**config.mk**
```make
export PLATFORM = asap7
export DESIGN_NAME = filter_sync_tx_pacer
export DESIGN_NICKNAME = d
export VERILOG_FILES = /design/src/rtl/filter_sync_tx_pacer.sv
export SDC_FILE = /design/constraint.sdc
export NUM_CORES = 1
export LEC_CHECK = 0
export BUFFER_PORTS_ARGS = -buffer_cell BUFx4_ASAP7_75t_R
export CAP_MARGIN = 20
export CORE_MARGIN = 2
export CORE_UTILIZATION = 30
export CORNER = TC
export CTS_BUF_LIST = BUFx16f_ASAP7_75t_R
export DETAILED_ROUTE_END_ITERATION = 10
export SLEW_MARGIN = 15
export SYNTH_ARGS = -nofsm -noshare
export SYNTH_HDL_FRONTEND = slang
export SYNTH_SLANG_ARGS = --single-unit
```
**constraint.sdc**
```tcl
# times in ps, capacitances in fF
create_clock -name clk_a -period 220 [get_ports clk_a]
set_input_delay 0 -clock clk_a [delete_from_list [all_inputs] [get_ports clk_a]]
set_output_delay 0 -clock clk_a [all_outputs]
set_load 2 [all_outputs]
```
**src/rtl/filter_sync_tx_pacer.sv**
```systemverilog
// ---------------------------------------------------------------------------
// filter_sync_tx_pacer
//
// Domain-A source stage for filter_sync.bus_in. Bus update requests are
// buffered in a small FIFO and driven onto a registered bus. Each value is
// held for at least HOLD_CYCLES clk_a cycles, so the downstream filter
// synchronizer always sees a settled value and never misses an update.
//
// Optional feature macro: FSP_OVERWRITE_EN
//   undefined : wr_ready = !full, pushes into a full FIFO are back-pressured,
//               overwrite is tied 0.
//   defined   : wr_ready is tied 1. A push into a full FIFO with no pop on the
//               same edge replaces the newest entry (latest value wins) and
//               pulses overwrite for one cycle. With a pop on the same edge
//               the push is stored normally.
//
// Parameters
//   WIDTH        bus width (matches filter_sync)
//   HOLD_CYCLES  minimum clk_a cycles each value stays on bus_out, >= 2
//   DEPTH        request FIFO entries, power of 2, >= 2
//   RESET_VALUE  bus_out value while in reset
//
// Ports
//   clk_a      in   domain-A clock
//   rstb_a     in   async active-low reset (release synchronised upstream)
//   wr_data    in   requested bus value
//   wr_valid   in   request strobe
//   wr_ready   out  request accepted on a clk_a edge with wr_valid & wr_ready
//   bus_out    out  registered bus, connect to filter_sync.bus_in
//   busy       out  1 while a value is being held (state HOLD)
//   pending    out  FIFO occupancy
//   overwrite  out  1-cycle pulse when a full-FIFO entry was replaced
//   state_dbg  out  FSM state (0 = IDLE, 1 = HOLD)
//
// Handshake: a request transfers on every rising clk_a edge where wr_valid
// and wr_ready are both 1. wr_ready is a register derived from occupancy,
// never from wr_valid, so a full FIFO refuses a push even when a pop happens
// on the same edge. The requester must hold wr_data stable while wr_valid is
// high and not yet accepted.
// ---------------------------------------------------------------------------
module filter_sync_tx_pacer #(
   parameter int unsigned      WIDTH       = 4,
   parameter int unsigned      HOLD_CYCLES = 8,
   parameter int unsigned      DEPTH       = 4,
   parameter logic [WIDTH-1:0] RESET_VALUE = '0
) (
   input  logic                   clk_a,
   input  logic                   rstb_a,
   input  logic [WIDTH-1:0]       wr_data,
   input  logic                   wr_valid,
   output logic                   wr_ready,
   output logic [WIDTH-1:0]       bus_out,
   output logic                   busy,
   output logic [$clog2(DEPTH):0] pending,
   output logic                   overwrite,
   output logic                   state_dbg
);

   localparam int unsigned PTR_W = $clog2(DEPTH);
   localparam int unsigned OCC_W = PTR_W + 1;
   localparam int unsigned CNT_W = (HOLD_CYCLES > 1) ? $clog2(HOLD_CYCLES) : 1;

   // Reload value: the load edge itself is the first hold cycle.
   localparam logic [CNT_W-1:0] HOLD_LAST = CNT_W'(HOLD_CYCLES - 1);
   localparam logic [OCC_W-1:0] OCC_FULL  = OCC_W'(DEPTH);

   // ------------------------------------------------------------------
   // Elaboration-time parameter checks
   // ------------------------------------------------------------------
   generate
      if (HOLD_CYCLES < 2) begin : g_bad_hold
         $error("filter_sync_tx_pacer: HOLD_CYCLES must be >= 2");
      end
      if ((DEPTH < 2) || ((DEPTH & (DEPTH - 1)) != 0)) begin : g_bad_depth
         $error("filter_sync_tx_pacer: DEPTH must be a power of 2 and >= 2");
      end
   endgenerate

   typedef enum logic {
      ST_IDLE = 1'b0,
      ST_HOLD = 1'b1
   } state_t;

   // ------------------------------------------------------------------
   // Storage and state
   // ------------------------------------------------------------------
   logic [WIDTH-1:0] r_mem [DEPTH];
   logic [PTR_W-1:0] r_wr_ptr;
   logic [PTR_W-1:0] r_rd_ptr;
   logic [OCC_W-1:0] r_occ;

   state_t           r_state;
   logic [CNT_W-1:0] r_cnt;
   logic [WIDTH-1:0] r_bus;
   logic             r_busy;

   logic             w_empty;
   logic             w_full;
   logic             w_pop;
   logic             w_push;
   logic             w_mem_we;
   logic [PTR_W-1:0] w_mem_addr;
   logic [OCC_W-1:0] w_occ_nxt;

   assign w_empty = (r_occ == '0);
   assign w_full  = (r_occ == OCC_FULL);

   // The head is taken when idle, or on the last hold cycle so that a
   // back-to-back value follows without a bubble cycle.
   assign w_pop = !w_empty && ((r_state == ST_IDLE) || (r_cnt == '0));

   // ------------------------------------------------------------------
   // Push path (feature-dependent)
   // ------------------------------------------------------------------
`ifdef FSP_OVERWRITE_EN
   logic w_replace;
   logic r_overwrite;

   // Full with nothing leaving: rewrite the newest slot in place instead
   // of advancing the write pointer.
   assign w_replace  = wr_valid && w_full && !w_pop;
   assign w_push     = wr_valid && !w_replace;
   assign w_mem_we   = wr_valid;
   assign w_mem_addr = w_replace ? (r_wr_ptr - PTR_W'(1)) : r_wr_ptr;

   always_ff @(posedge clk_a or negedge rstb_a) begin
      if (!rstb_a) begin
         r_overwrite <= 1'b0;
      end else begin
         r_overwrite <= w_replace;
      end
   end

   assign wr_ready  = 1'b1;
   assign overwrite = r_overwrite;
`else
   logic r_wr_ready;

   assign w_push     = wr_valid && r_wr_ready;
   assign w_mem_we   = w_push;
   assign w_mem_addr = r_wr_ptr;

   // Registered from next occupancy: no pop look-ahead into the ready path.
   always_ff @(posedge clk_a or negedge rstb_a) begin
      if (!rstb_a) begin
         r_wr_ready <= 1'b1;
      end else begin
         r_wr_ready <= (w_occ_nxt != OCC_FULL);
      end
   end

   assign wr_ready  = r_wr_ready;
   assign overwrite = 1'b0;
`endif

   // ------------------------------------------------------------------
   // FIFO occupancy and pointers
   // ------------------------------------------------------------------
   always_comb begin
      w_occ_nxt = r_occ;
      case ({w_push, w_pop})
         2'b10:   w_occ_nxt = r_occ + OCC_W'(1);
         2'b01:   w_occ_nxt = r_occ - OCC_W'(1);
         default: w_occ_nxt = r_occ;
      endcase
   end

   // Pointers wrap naturally because DEPTH is a power of 2.
   always_ff @(posedge clk_a or negedge rstb_a) begin
      if (!rstb_a) begin
         r_wr_ptr <= '0;
         r_rd_ptr <= '0;
         r_occ    <= '0;
      end else begin
         if (w_push) begin
            r_wr_ptr <= r_wr_ptr + PTR_W'(1);
         end
         if (w_pop) begin
            r_rd_ptr <= r_rd_ptr + PTR_W'(1);
         end
         r_occ <= w_occ_nxt;
      end
   end

   // Entry storage needs no reset: a reset empties the FIFO through the
   // pointers, so stale contents are never read.
   always_ff @(posedge clk_a) begin
      if (w_mem_we) begin
         r_mem[w_mem_addr] <= wr_data;
      end
   end

   // ------------------------------------------------------------------
   // Pacing FSM: IDLE waits for data, HOLD keeps bus_out stable for
   // HOLD_CYCLES edges (load edge counts as the first).
   // ------------------------------------------------------------------
   always_ff @(posedge clk_a or negedge rstb_a) begin
      if (!rstb_a) begin
         r_state <= ST_IDLE;
         r_cnt   <= '0;
         r_bus   <= RESET_VALUE;
         r_busy  <= 1'b0;
      end else begin
         case (r_state)
            ST_IDLE: begin
               if (w_pop) begin
                  r_bus   <= r_mem[r_rd_ptr];
                  r_cnt   <= HOLD_LAST;
                  r_state <= ST_HOLD;
                  r_busy  <= 1'b1;
               end
            end
            ST_HOLD: begin
               if (r_cnt != '0) begin
                  r_cnt <= r_cnt - CNT_W'(1);
               end else if (w_pop) begin
                  r_bus <= r_mem[r_rd_ptr];
                  r_cnt <= HOLD_LAST;
               end else begin
                  r_state <= ST_IDLE;
                  r_busy  <= 1'b0;
               end
            end
            default: begin
               r_state <= ST_IDLE;
               r_cnt   <= '0;
               r_busy  <= 1'b0;
            end
         endcase
      end
   end

   assign bus_out   = r_bus;
   assign busy      = r_busy;
   assign pending   = r_occ;
   assign state_dbg = r_state;

endmodule

```
* Word level (Yosys, flattened, before mapping)
Memories as Yosys holds them, arrays and structs flattened.
Index checks and enable logic that the tools add are counted.
** Storage, ports and cells
- Bits in registers :: 17
- Bits in latches :: 0
- RAM bits :: 16
- ROM bits :: 0
- Input port bits :: 7
- Output and inout port bits :: 11
- Memories kept :: 1
** Memory list
- r_mem :: words 4, width 4, read ports 1, clocked after memory_dff 0, write ports 1, RTL line 87 : logic [WIDTH-1:0] r_mem [DEPTH];
** Cells by class
- Add/sub/neg operators :: 5
- Multiply operators :: 0
- Div/mod/pow operators :: 0
- $lt $le $gt $ge :: 0
- Equality and inequality tests :: 6
- Shifts and indexed selects :: 0
- Mux-type cells :: 16
- Bitwise operators :: 1
- Reduce and logical (&&, ||, !) cells :: 8
** Operators with widths (count)
- 3-bit case mux with 2 select lines :: 2
- 4-bit two-way mux :: 2
- 4-bit case mux with 2 select lines :: 1
- 1-bit two-way mux :: 7
- 3-bit zero test :: 2
- 3-bit two-way mux :: 2
- 2-bit inequality test, second input constant :: 3
- 3-bit by 1-bit subtractor with 3-bit output, second input constant :: 2
- 2-bit by 1-bit adder with 2-bit output, second input constant :: 2
- 1-bit case mux with 2 select lines :: 2
- 3-bit by 1-bit adder with 3-bit output, second input constant :: 1
- 3-bit inequality test, second input constant :: 1
- 3-bit AND reduction :: 1
- 3-bit nonzero test :: 1
- 2-bit by 1-bit equality test with 1-bit output, second input constant :: 1
- 2-bit equality test, second input constant :: 1
- 1-bit logical AND :: 2
- 1-bit zero test :: 1
- 1-bit logical OR :: 1
- 1-bit NOT :: 1

* Logic depth before layout (Yosys ltp)
Gate-level depths: netlist of run 1.
- Depth after elaboration :: 6
- Depth in mapped cells :: 6

* Worst setup path after synthesis of run 1
OpenSTA, ideal clock, no wires.
- Kind :: register -> register
- Start point :: register r_state (netlist: state_dbg)
- End point :: register r_wr_ready (netlist: wr_ready)
- Library setup time :: 7.7 ps
- Arrival :: 222.9 ps
- Required time :: 212.3 ps
- Setup slack :: -10.6 ps
- Cell stages (with the launch flop) :: 5
- Path buffers :: 0
- Period minus slack after synthesis :: 230.6 ps
- Cell sequence :: DFFASRHQNx1 -> AO31x2 -> OA211x2 -> OR5x1 -> AND3x2
** On the way
- Word-level cells in the longest chain between the ends :: 6
- Elaborated cells on any way between the ends :: 7
** Ends and longest elaborated chain
- start, declared :: RTL line 92 : state_t r_state;
- start signal, assigned :: RTL line 199 : r_state <= ST_IDLE;
- start signal, assigned :: RTL line 209 : r_state <= ST_HOLD;
- start signal, assigned :: RTL line 220 : r_state <= ST_IDLE;
- 1-bit NOT *
- 1-bit logical OR * :: RTL line 110 : assign w_pop = !w_empty && ((r_state == ST_IDLE) || (r_cnt == '0));
- 1-bit logical AND * :: RTL line 110
- 2-bit by 1-bit equality test with 1-bit output or 2-bit equality test (tied branches) :: RTL line 161 : case ({w_push, w_pop})
- 3-bit case mux with 2 select lines * :: RTL line 161
- 3-bit inequality test * :: RTL line 148 : r_wr_ready <= (w_occ_nxt != OCC_FULL);
- end signal, assigned :: RTL line 148
- end, declared :: RTL line 137 : logic r_wr_ready;
Mark *: on every way between the ends. The rest lies on a longest branch, timed or not.
A chain may end at the register's enable or synchronous reset.

* Final worst setup path of run 1
- Start point :: register r_cnt[1]
- End point :: register r_occ[1] (netlist: pending[1])
** On the way
- Word-level cells in the longest chain between the ends :: 5
- Elaborated cells on any way between the ends :: 6
** Ends and longest elaborated chain
- start, declared :: RTL line 93 : logic [CNT_W-1:0] r_cnt;
- start signal, assigned :: RTL line 215 : r_cnt <= r_cnt - CNT_W'(1);
- 3-bit zero test * :: RTL line 110
- 1-bit logical OR * :: RTL line 110
- 1-bit logical AND * :: RTL line 110
- 2-bit by 1-bit equality test with 1-bit output or 2-bit equality test (tied branches) :: RTL line 161
- 3-bit case mux with 2 select lines * :: RTL line 161
- net w_occ_nxt[1] :: RTL line 103 : logic [OCC_W-1:0] w_occ_nxt;
- end signal, assigned :: RTL line 181 : r_occ <= w_occ_nxt;
- end, declared :: RTL line 90 : logic [OCC_W-1:0] r_occ;
Mark *: on every way through the listed nets, which the timed path passes. The rest lies on a longest branch.

==> impl_metrics.ini, run 1 <==
[die]
die_area_um2 = 167
core_area_um2 = 76.5
start_util = 0.312
row_count = 32
io_pins = 18
die_y_um = 12.9
die_x_um = 12.9

[yosys]
synth_cells = 172
synth-xor-area-share = 0.0476
synth_compound_area_frac = 0.201
synth_comb_area_leader = compound AO/OA/AOI/OAI gates
synthAdderAreaFrac = 0
synth_cell_types = 28
ys_ff_latch = 33
yosys_warnings = 1
synth_seq_area_share = 0.465
avgSynthCellArea_um2 = 0.139
synth_area_um2 = 23.9
yosys.area_share.simple = 0.199

[power]
p_int_uw = 798
p_total_mw = 1.17
p_comb_frac = 0.466
leakage_nw = 24.0
p_sw_frac = 0.318
power_density_nw_per_um2 = 37900
switchingPower_uw = 373
pwr-share-clk = 0.202
ir_drop_v = 0.00770
pwr-share-seq = 0.332

[final_layout]
num_antenna_cells = 0
drive_gt1_frac = 0.422
fin_area_um2 = 31.0
syn_to_final_growth_pct = 29.7
fillers = 385
layout.nets = 229

[place]
dp_hpwl_um = 314
port_buffers = 16
routabilityCongestion = 0.564
place_area_um2 = 28.6

[worst_setup_path]
startpoint_type = register
crit_path_end_kind = register
cp_max_fo = 9
cp.required_ps = 243
rr_startpoint = r_cnt[1]$_DFF_PN0_
worst_ep_arrival_time_ps = 235
crit_type = register to register
crit_start = r_cnt[1]$_DFF_PN0_

[drt]
drtPass1Iterations = 4
via_per_inst = 5.46
via_count = 1568
first_iter_violations = 39
routed_wl_um = 409
route.detailed.drc = 0
avgRoutedWirePerCell_um = 1.43
ant_nets = 0

[grt]
grt.overflow.total = 0
grtUsageTotal = 0.0314
grt_pass1_wl_um = 674
grt_max_degree = 18
grt_pass1_vias = 1441

[clocking]
clk_transition_reported_paths_ps = 10
insertion_delay_ps = 40
cts_tree = done
cts_root_buf = BUFx16f
cts_max_level = 2
cts.sinks = 33
numCtsBuffers = 5
clock_path_buffers = 2

[sta]
finalCritPeriodShare = 0.963
tightest_slew_ps = 77.9
slew_viol_final = 0
setup_viol = 0
rsz0062_at_grt = false
finalHoldViolations = 0
period_minus_slack_ps = 212
fin_worst_skew_ps = 2.06
slew_headroom = 0.757
setup_tns_ps = 0
max_freq_mhz = 4720

[worst_hold_path]
hold_path.class = primary input to async pin

[status]
status = finished, final reports clean

[job]
drv_cap = 0
## stage by stage
step / hold WS [ps] / cells / util / setup slack [ps]
after floorplan: -26.7 / 188 / - / -7.38
after global placement: 8.06 / 272 / 0.374 / 6.07
after detailed placement: 8.49 / 272 / 0.374 / 6.16
after CTS: 6.99 / 286 / 0.403 / 5.26
after global routing: 8.75 / 287 / 0.405 / 0.217
final: 6.96 / 287 / 0.405 / 8.09
## registers in the layout (all words and copies together) (netlist names)
register   flops
r_rd_ptr       2
pending        3
busy           1
r_cnt          3
r_wr_ptr       2
r_mem         16
wr_ready       1
bus_out        4
state_dbg      1
## power groups by stage
stage	Clock, mW	Combinational, mW	Sequential [mW]
floorplan	0	0.427	0.393
global placement	0	0.537	0.393
detailed placement	0	0.539	0.393
CTS	0.239	0.542	0.390
global route	0.244	0.573	0.395
finish	0.236	0.546	0.389
## cells in the final DEF (no fill, tap or decap)
cell type    synthesis  layout
AND2x2               2       2
AND3x1               4       4
AND3x2               1       1
AO21x1               6       6
AO31x2               1       1
AO32x1               1       1
AOI211x1             1       1
BUFx16f              0       5
BUFx2                6       6
BUFx3                3      12
BUFx4                0      16
BUFx6f               0       3
DFFASRHQNx1         17      17
DFFHQNx1            16      16
INVx1               23      24
INVx2                3       4
INVx3                0       1
NAND2x1             28      28
NAND3x2              1       1
NOR2x1               1       1
OA211x2              9       9
OA21x2              25      25
OA33x2               1       1
OR3x1                6       6
OR4x1                4       4
OR4x2                1       1
OR5x1                2       2
TIEHIx1              1      17
TIELOx1              1       1
XNOR2x1              1       1
XNOR2x2              6       6
## cells in the mapped netlist (all sizes together)
cell type | instances | area share
XNOR2 | 7 | 0.048
OR3 | 6 | 0.022
TIEHI | 1 | 0.0018
NOR2 | 1 | 0.0037
DFFHQN | 16 | 0.20
NAND3 | 1 | 0.012
BUF | 10 | 0.034
TIELO | 1 | 0.0018
OR4 | 5 | 0.022
INV | 26 | 0.049
AO21 | 6 | 0.022
OR5 | 2 | 0.0098
AO31 | 1 | 0.0098
AND2 | 2 | 0.0073
OA211 | 9 | 0.044
AND3 | 5 | 0.019
OA21 | 25 | 0.11
OA33 | 1 | 0.0061
AO32 | 1 | 0.0049
AOI211 | 1 | 0.0073
NAND2 | 28 | 0.10
DFFASRHQN | 17 | 0.27
## logic make-up after synthesis
logic type      count (synthesis)
other cells                     2
simple gates                   50
xor+xnor                        7
flops                          33
buf+inv                        36
compound gates                 44
## timing repair
item,4_1_cts,5_1_grt
setup buffers,0,1
setup endpoints to repair,0,1
resized for setup,0,1
hold endpoints to repair,33,0
hold buffers,6,0
## layout make-up
type,count,area [µm²],share of cell area
clock buffers,5,1.60,0.0518
well taps,64,1.87,0.0603
repair buffers,37,3.56,0.115
tie cells,18,0.787,0.0254
inverters,26,1.18,0.0382
flip-flops and latches,33,11.1,0.359
multi-input cells,101,10.7,0.345
clock inverters,3,0.175,0.00565
## routing by layer
layer	part of all wire	wire length, µm	GRT usage	vias up
M3	0.45	184	0.0576	60
M7	0	0	0	-
M4	0.066	27	0.0155	14
M5	0.034	14	0.0105	0
M1	-	-	-	645
M6	0	0	0	0
M2	0.44	182	0.0707	849
## worst max-delay path, stage by stage, from the launching register on
cell and delay [ps]:
DFFASRHQNx1 63, AO31x2 37, OR4x2 46, OA21x2 20, XNOR2x2 28
## path summary, 6_finish.rpt
check | endpoint | cells past startpoint | slack (ps)
min reg2reg | r_mem[3][0]$_DFFE_PP_ | 2 | 66
min | r_wr_ptr[0]$_DFFE_PN0P_ | 3 | 7
max in group asynchronous | wr_ready$_DFF_PN1_ | 3 | 171
max | pending[1]$_DFF_PN0_ | 4 | 8
min in group clk_a | r_mem[0][2]$_DFFE_PP_ | 3 | 12
max reg2reg | pending[1]$_DFF_PN0_ | 4 | 8
No activity file was read; power rests on OpenSTA's default activity.
==> run 2, diff against run 1 <==
ABC_AREA = 1   (was not set)
==> run 2 against run 1 <==
  * The run now ends with negative setup slack unresolved
  * Clock power barely moved
  * Total power rose by 9.7%
  * Maximum frequency fell by 12%
  * Global-route usage rose by 0.11 points
  * Largest cell class is now multi-input combinational cells
==> impl_metrics.ini, run 2 <==
[clocking]
clk_transition_reported_paths_ps = 10
cts_root_buf = BUFx16f
cts.sinks = 33
clock_path_buffers = 2
numCtsBuffers = 5
cts_max_level = 2
cts_tree = done
insertion_delay_ps = 40

[place]
dp_hpwl_um = 315
routabilityCongestion = 0.548
dp.cells = 286
port_buffers = 16
pre_cts_slack_ps = -22.7

[sta]
tightest_slew_ps = 79.0
setup_tns_ps = -116
period_minus_slack_ps = 242
rsz0062_at_grt = true
slew_headroom = 0.753
finalCritPeriodShare = 1.10
setup_viol = 10
max_freq_mhz = 4140
fin_hold_ws_ps = 7.52
finalHoldViolations = 0
fin_worst_skew_ps = 2.16
slew_viol_final = 0
setup_slack_ps = -21.6

[power]
ir_drop_v = 0.00870
p_int_uw = 833
p_total_mw = 1.29
leakage_nw = 25.8
pwr-share-clk = 0.184
power_density_nw_per_um2 = 39000
pwr-share-seq = 0.308
p_sw_frac = 0.352
switchingPower_uw = 452
p_comb_frac = 0.508

[final_layout]
top_register = r_mem
layout.nets = 246
drive_gt1_frac = 0.333
layout_common_cells = NOR2x1 (28), AO21x1 (27), INVx1 (20), BUFx3 (18)
num_antenna_cells = 0
final_common_cell = NOR2x1
largest_register_ffs = 16
syn_to_final_growth_pct = 34.9
instances_no_fill = 304

[drt]
avgRoutedWirePerCell_um = 1.35
ant_nets = 0
via_per_inst = 5.00
route.detailed.drc = 0
via_count = 1521
routed_wl_um = 409
first_iter_violations = 27
drtPass1Iterations = 2

[worst_setup_path]
cp.required_ps = 241
cp_max_fo = 4
slowest_delay_ps = 69
crit_path_end_kind = register
crit_type = register to register
startpoint_type = register
critPathBufInv = 0
worst_ep_arrival_time_ps = 262
crit_family = simple AND/OR/NAND/NOR gates
crit_slowest_cell = DFFASRHQNx1
crit_chain = NAND2x2, OAI21x1, NAND2x2, NOR2x2, NAND2x1, NAND2x1, XOR2x2, NAND2x2
path_common_cell = NAND2x2

[worst_hold_path]
hold_path.class = primary input to async pin

[job]
drv_cap = 0

[yosys]
synth.top_cell.area_share = 0.264
avgSynthCellArea_um2 = 0.138
yosys_warnings = 1
ys_ff_latch = 33
yosysMostFrequentCell = NOR2x1
synth_seq_area_share = 0.455
synth_cell_types = 27
synth_area_um2 = 24.4
synthFlopType = DFFASRHQNx1
synth.area.top_cells = DFFASRHQNx1 (26%), DFFHQNx1 (19%), NOR2x1 (10%), AO21x1 (9.7%), NAND2x1 (4.3%)
synth_top_area_cell = DFFASRHQNx1
synth_async_sr_flop_share = 0.515
synthTopCellsByCount = NOR2x1 (29), AO21x1 (27), INVx1 (20)
synth_cells = 177

[die]
core_area_um2 = 77.4
start_util = 0.315
die_y_um = 13.0
io_pins = 18
die_area_um2 = 170
die_x_um = 13.0
row_count = 32

[grt]
grt_use_m3 = 0.0664
gr-usage-m4 = 0.0102
m2_usage = 0.0647
top_usage_layer = M3
grtUsageTotal = 0.0325
grt_max_degree = 18
grt.overflow.total = 0
grt_pass1_vias = 1529
grt_pass1_wl_um = 698

[status]
violations = negative setup slack
status = finished, violations left
## run 2: changes by cell type after synthesis, sizes merged, moves of 5 or more
cell   before  now
AO21        6   27
NAND2      28   17
NOR2        1   30
OA21       25    2
OA211       9    0
OAI21       0    7
OR3         6    1
OR4         5    0
XNOR2       7    0
XOR2        0    5
## run 2: metal layers
layer / vias up / wire (µm)
M1: 664 / -
M2: 790 / 159
M3: 48 / 208
M4: 19 / 18
M5: 0 / 23
M6: 0 / 0
M7: - / 0
## run 2: cells by family after synthesis
logic type | share of synthesized area
and+or+nand+nor | 0.250
AOI/OAI and AO/OA | 0.186
DFF | 0.455
buffers and inverters | 0.0722
xor gates and xnor gates | 0.0328
other | 0.00358
## run 2: power groups by stage
stage	registers (mW)	logic [mW]	clock network [mW]
global placement	0.399	0.613	0
floorplan	0.399	0.463	0
CTS	0.396	0.647	0.240
detailed placement	0.399	0.616	0
global route	0.402	0.690	0.245
finish	0.396	0.653	0.237
## run 2: path summary, 6_finish.rpt
path | startpoint | endpoint | slack, ps | depth (start not counted)
max | r_cnt[1]$_DFF_PN0_ | wr_ready$_DFF_PN1_ | -22 | 8
min | rstb_a | pending[0]$_DFF_PN0_ | 8 | 3
max reg2reg | r_cnt[1]$_DFF_PN0_ | wr_ready$_DFF_PN1_ | -22 | 8
min reg2reg | r_mem[3][2]$_DFFE_PP_ | bus_out[2]$_DFFE_PN0P_ | 70 | 2
max in group asynchronous | rstb_a | wr_ready$_DFF_PN1_ | 171 | 3
min in group clk_a | wr_data[1] | r_mem[1][1]$_DFFE_PP_ | 10 | 3
## run 2: per-stage QoR
stage | cell area (µm²) | util
after floorplan | 25.2 | -
after global placement | 30.0 | 0.388
after detailed placement | 30.0 | 0.388
after CTS | 32.7 | 0.422
after global routing | 32.9 | 0.425
final | 32.9 | 0.425
## run 2: worst reg2reg max path, stage by stage, from the launching register on
cell,delay [ps]
DFFASRHQNx1,69
NAND2x2,22
OAI21x1,25
NAND2x2,25
NOR2x2,15
NAND2x1,14
NAND2x1,10
XOR2x2,32
NAND2x2,13
## run 2: area by class of cell
| type | instances | area, µm² |
|---|---|---|
| sequential | 33 | 11.1 |
| tap | 64 | 1.87 |
| clock inverter | 3 | 0.175 |
| timing repair buffer | 46 | 4.52 |
| tie | 18 | 0.787 |
| inverter | 24 | 1.15 |
| multi-input combinational | 111 | 11.7 |
| clock buffer | 5 | 1.60 |
| fill | 405 | 44.5 |
## run 2: what timing repair did
item                                   CTS  global route
endpoints found under the hold margin   33             0
setup endpoints to repair                9            19
cloned                                   0             0
setup buffers                            3             1
gates resized for setup                  4             4
pin swaps                                3             1
hold buffers                             6             0
==> run 3, diff against run 2 <==
TNS_END_PERCENT = 50   (was not set)
==> run 3 against run 2 <==
  * Wire length grew 2.4%
  * Worst setup slack gained 5.4 ps
  * The flow still finishes with violations (negative setup slack)
  * First-iteration DRC count shrank 41%
  * Sequential cell count is the same
  * Critical path depth is the same
  * Cell count grew 1.3%
  * Register-to-register slack gained 5 ps
  * Sequential power is essentially flat
  * Hold slack lost 0.80 ps
  * Non-clock buffer count grew 4
==> impl_metrics.ini, run 3 (same netlist as run 2, synthesis figures left out) <==
[final_layout]
layout.nets = 250
num_antenna_cells = 0
syn_to_final_growth_pct = 37.3
drive_gt1_frac = 0.352
largest_register_ffs = 16
layout_common_cells = NOR2x1 (28), AO21x1 (27), BUFx3 (23), INVx1 (19)
fillers = 403
final_common_cell = NOR2x1
top_register = r_mem

[sta]
slew_headroom = 0.760
fin_worst_skew_ps = 2.72
finalHoldViolations = 0
tightest_slew_ps = 76.7
setup_viol = 9
max_freq_mhz = 4230
rsz0062_at_grt = true
slew_viol_final = 0
finalCritPeriodShare = 1.07
setup_slack_ps = -16.2
period_minus_slack_ps = 236

[clocking]
clock_path_buffers = 2
cts.sinks = 33
cts_tree = done
numCtsBuffers = 5
insertion_delay_ps = 41
cts_max_level = 2
clk_transition_reported_paths_ps = 10
cts_root_buf = BUFx16f

[worst_setup_path]
crit_path_end_kind = register
crit_chain = NAND2x2, OAI21x1, NAND2x2, NOR2x2, NAND2x1, NAND2x1, XOR2x2, NAND2x2
reg2reg_depth = 8
path_common_cell = NAND2x2
crit_start = r_cnt[0]$_DFF_PN0_
startpoint_type = register
crit_slowest_cell = DFFASRHQNx1
regToRegEndpoint = wr_ready$_DFF_PN1_
crit_type = register to register
cp_max_fo = 4
worst_ep_arrival_time_ps = 258
cp.required_ps = 242
reg2reg_slack_ps = -16
slowest_delay_ps = 69
cp-endpoint = wr_ready$_DFF_PN1_
rr_startpoint = r_cnt[0]$_DFF_PN0_

[die]
die_area_um2 = 170
die_y_um = 13.0
start_util = 0.315
io_pins = 18
row_count = 32
core_area_um2 = 77.4
die_x_um = 13.0

[place]
pre_cts_slack_ps = -21.2
port_buffers = 16
dp_hpwl_um = 315
routabilityCongestion = 0.549

[drt]
routed_wl_um = 419
via_count = 1603
avgRoutedWirePerCell_um = 1.36
drtPass1Iterations = 4
ant_nets = 0
first_iter_violations = 16
route.detailed.drc = 0
via_per_inst = 5.20

[power]
power_density_nw_per_um2 = 39600
ir_drop_v = 0.00715
p_total_mw = 1.33
leakage_nw = 26.6

[grt]
grt_pass1_vias = 1573
grtUsageTotal = 0.0335
grt_max_degree = 18
grt_pass1_wl_um = 706
grt.overflow.total = 0

[worst_hold_path]
hold_path.class = primary input to async pin

[status]
violations = negative setup slack
status = finished, violations left

[job]
drv_cap = 0
==> run 3: worst min-delay path by stage <==
stage | slack (ps) | to | cells past startpoint
4_1_cts | 6 | pending[1]$_DFF_PN0_ | 3
3_5_place_dp | 9 | busy$_DFFE_PN0P_ | 1
5_1_grt | 9 | pending[1]$_DFF_PN0_ | 3
2_1_floorplan | -27 | wr_ready$_DFF_PN1_ | 0
3_3_place_gp | 9 | pending[2]$_DFF_PN0_ | 1
6_report | 7 | pending[1]$_DFF_PN0_ | 3
==> run 3: report_power, final <==
| group | internal [mW] | total (mW) | switching [mW] |
|---|---|---|---|
| registers | 0.328 | 0.396 | 0.0676 |
| logic | 0.349 | 0.660 | 0.312 |
| clock network | 0.190 | 0.272 | 0.0813 |
| total | 0.867 | 1.33 | 0.461 |
==> run 3: through the flow <==
stage | setup TNS, ps | cell area (µm²) | utilization | hold slack [ps] | cells
floorplan | -269 | 25.1 | - | -26.7 | 193
global placement | -145 | 30.6 | 0.395 | 9.05 | 293
detailed placement | -152 | 30.6 | 0.395 | 9.14 | 293
CTS | -92.9 | 33.5 | 0.433 | 6.33 | 308
global route | -169 | 33.5 | 0.433 | 8.61 | 308
finish | -83.1 | 33.5 | 0.433 | 6.72 | 308
==> run 3: metal layers <==
layer | global-route usage | routed length [µm] | up-vias
M4 | 0.0112 | 23 | 20
M2 | 0.0626 | 157 | 855
M5 | 0.0193 | 20 | 0
M1 | - | - | 671
M6 | 0 | 0 | 0
M7 | 0 | 0 | -
M3 | 0.0702 | 217 | 57
==> run 3: repair_timing <==
item                                    in CTS  in global routing
pin swaps                                    4                  2
endpoints found under the setup margin      14                 12
setup buffers                                1                  0
hold buffers                                 6                  0
endpoints found under the hold margin       33                  0
resized for setup                            6                  1
==> run 3: final cells by class <==
type	count	area [µm²]	share of cell area
inverters	24	1.17	0.0348
clock buffers	6	1.92	0.0574
flip-flops and latches	33	11.1	0.331
clock inverters	2	0.131	0.00391
repair buffers	50	4.81	0.143
tie cells	18	0.787	0.0235
multi-input cells	111	11.7	0.350
well taps	64	1.87	0.0557
==> run 3: critical path: cells and delay by family, from the launching register on <==
kind / cells / cell delay [ps]
AO/OA/AOI/OAI: 1 / 23
XOR/XNOR: 1 / 32
flip-flops: 1 / 69
AND/OR/NAND/NOR: 6 / 93
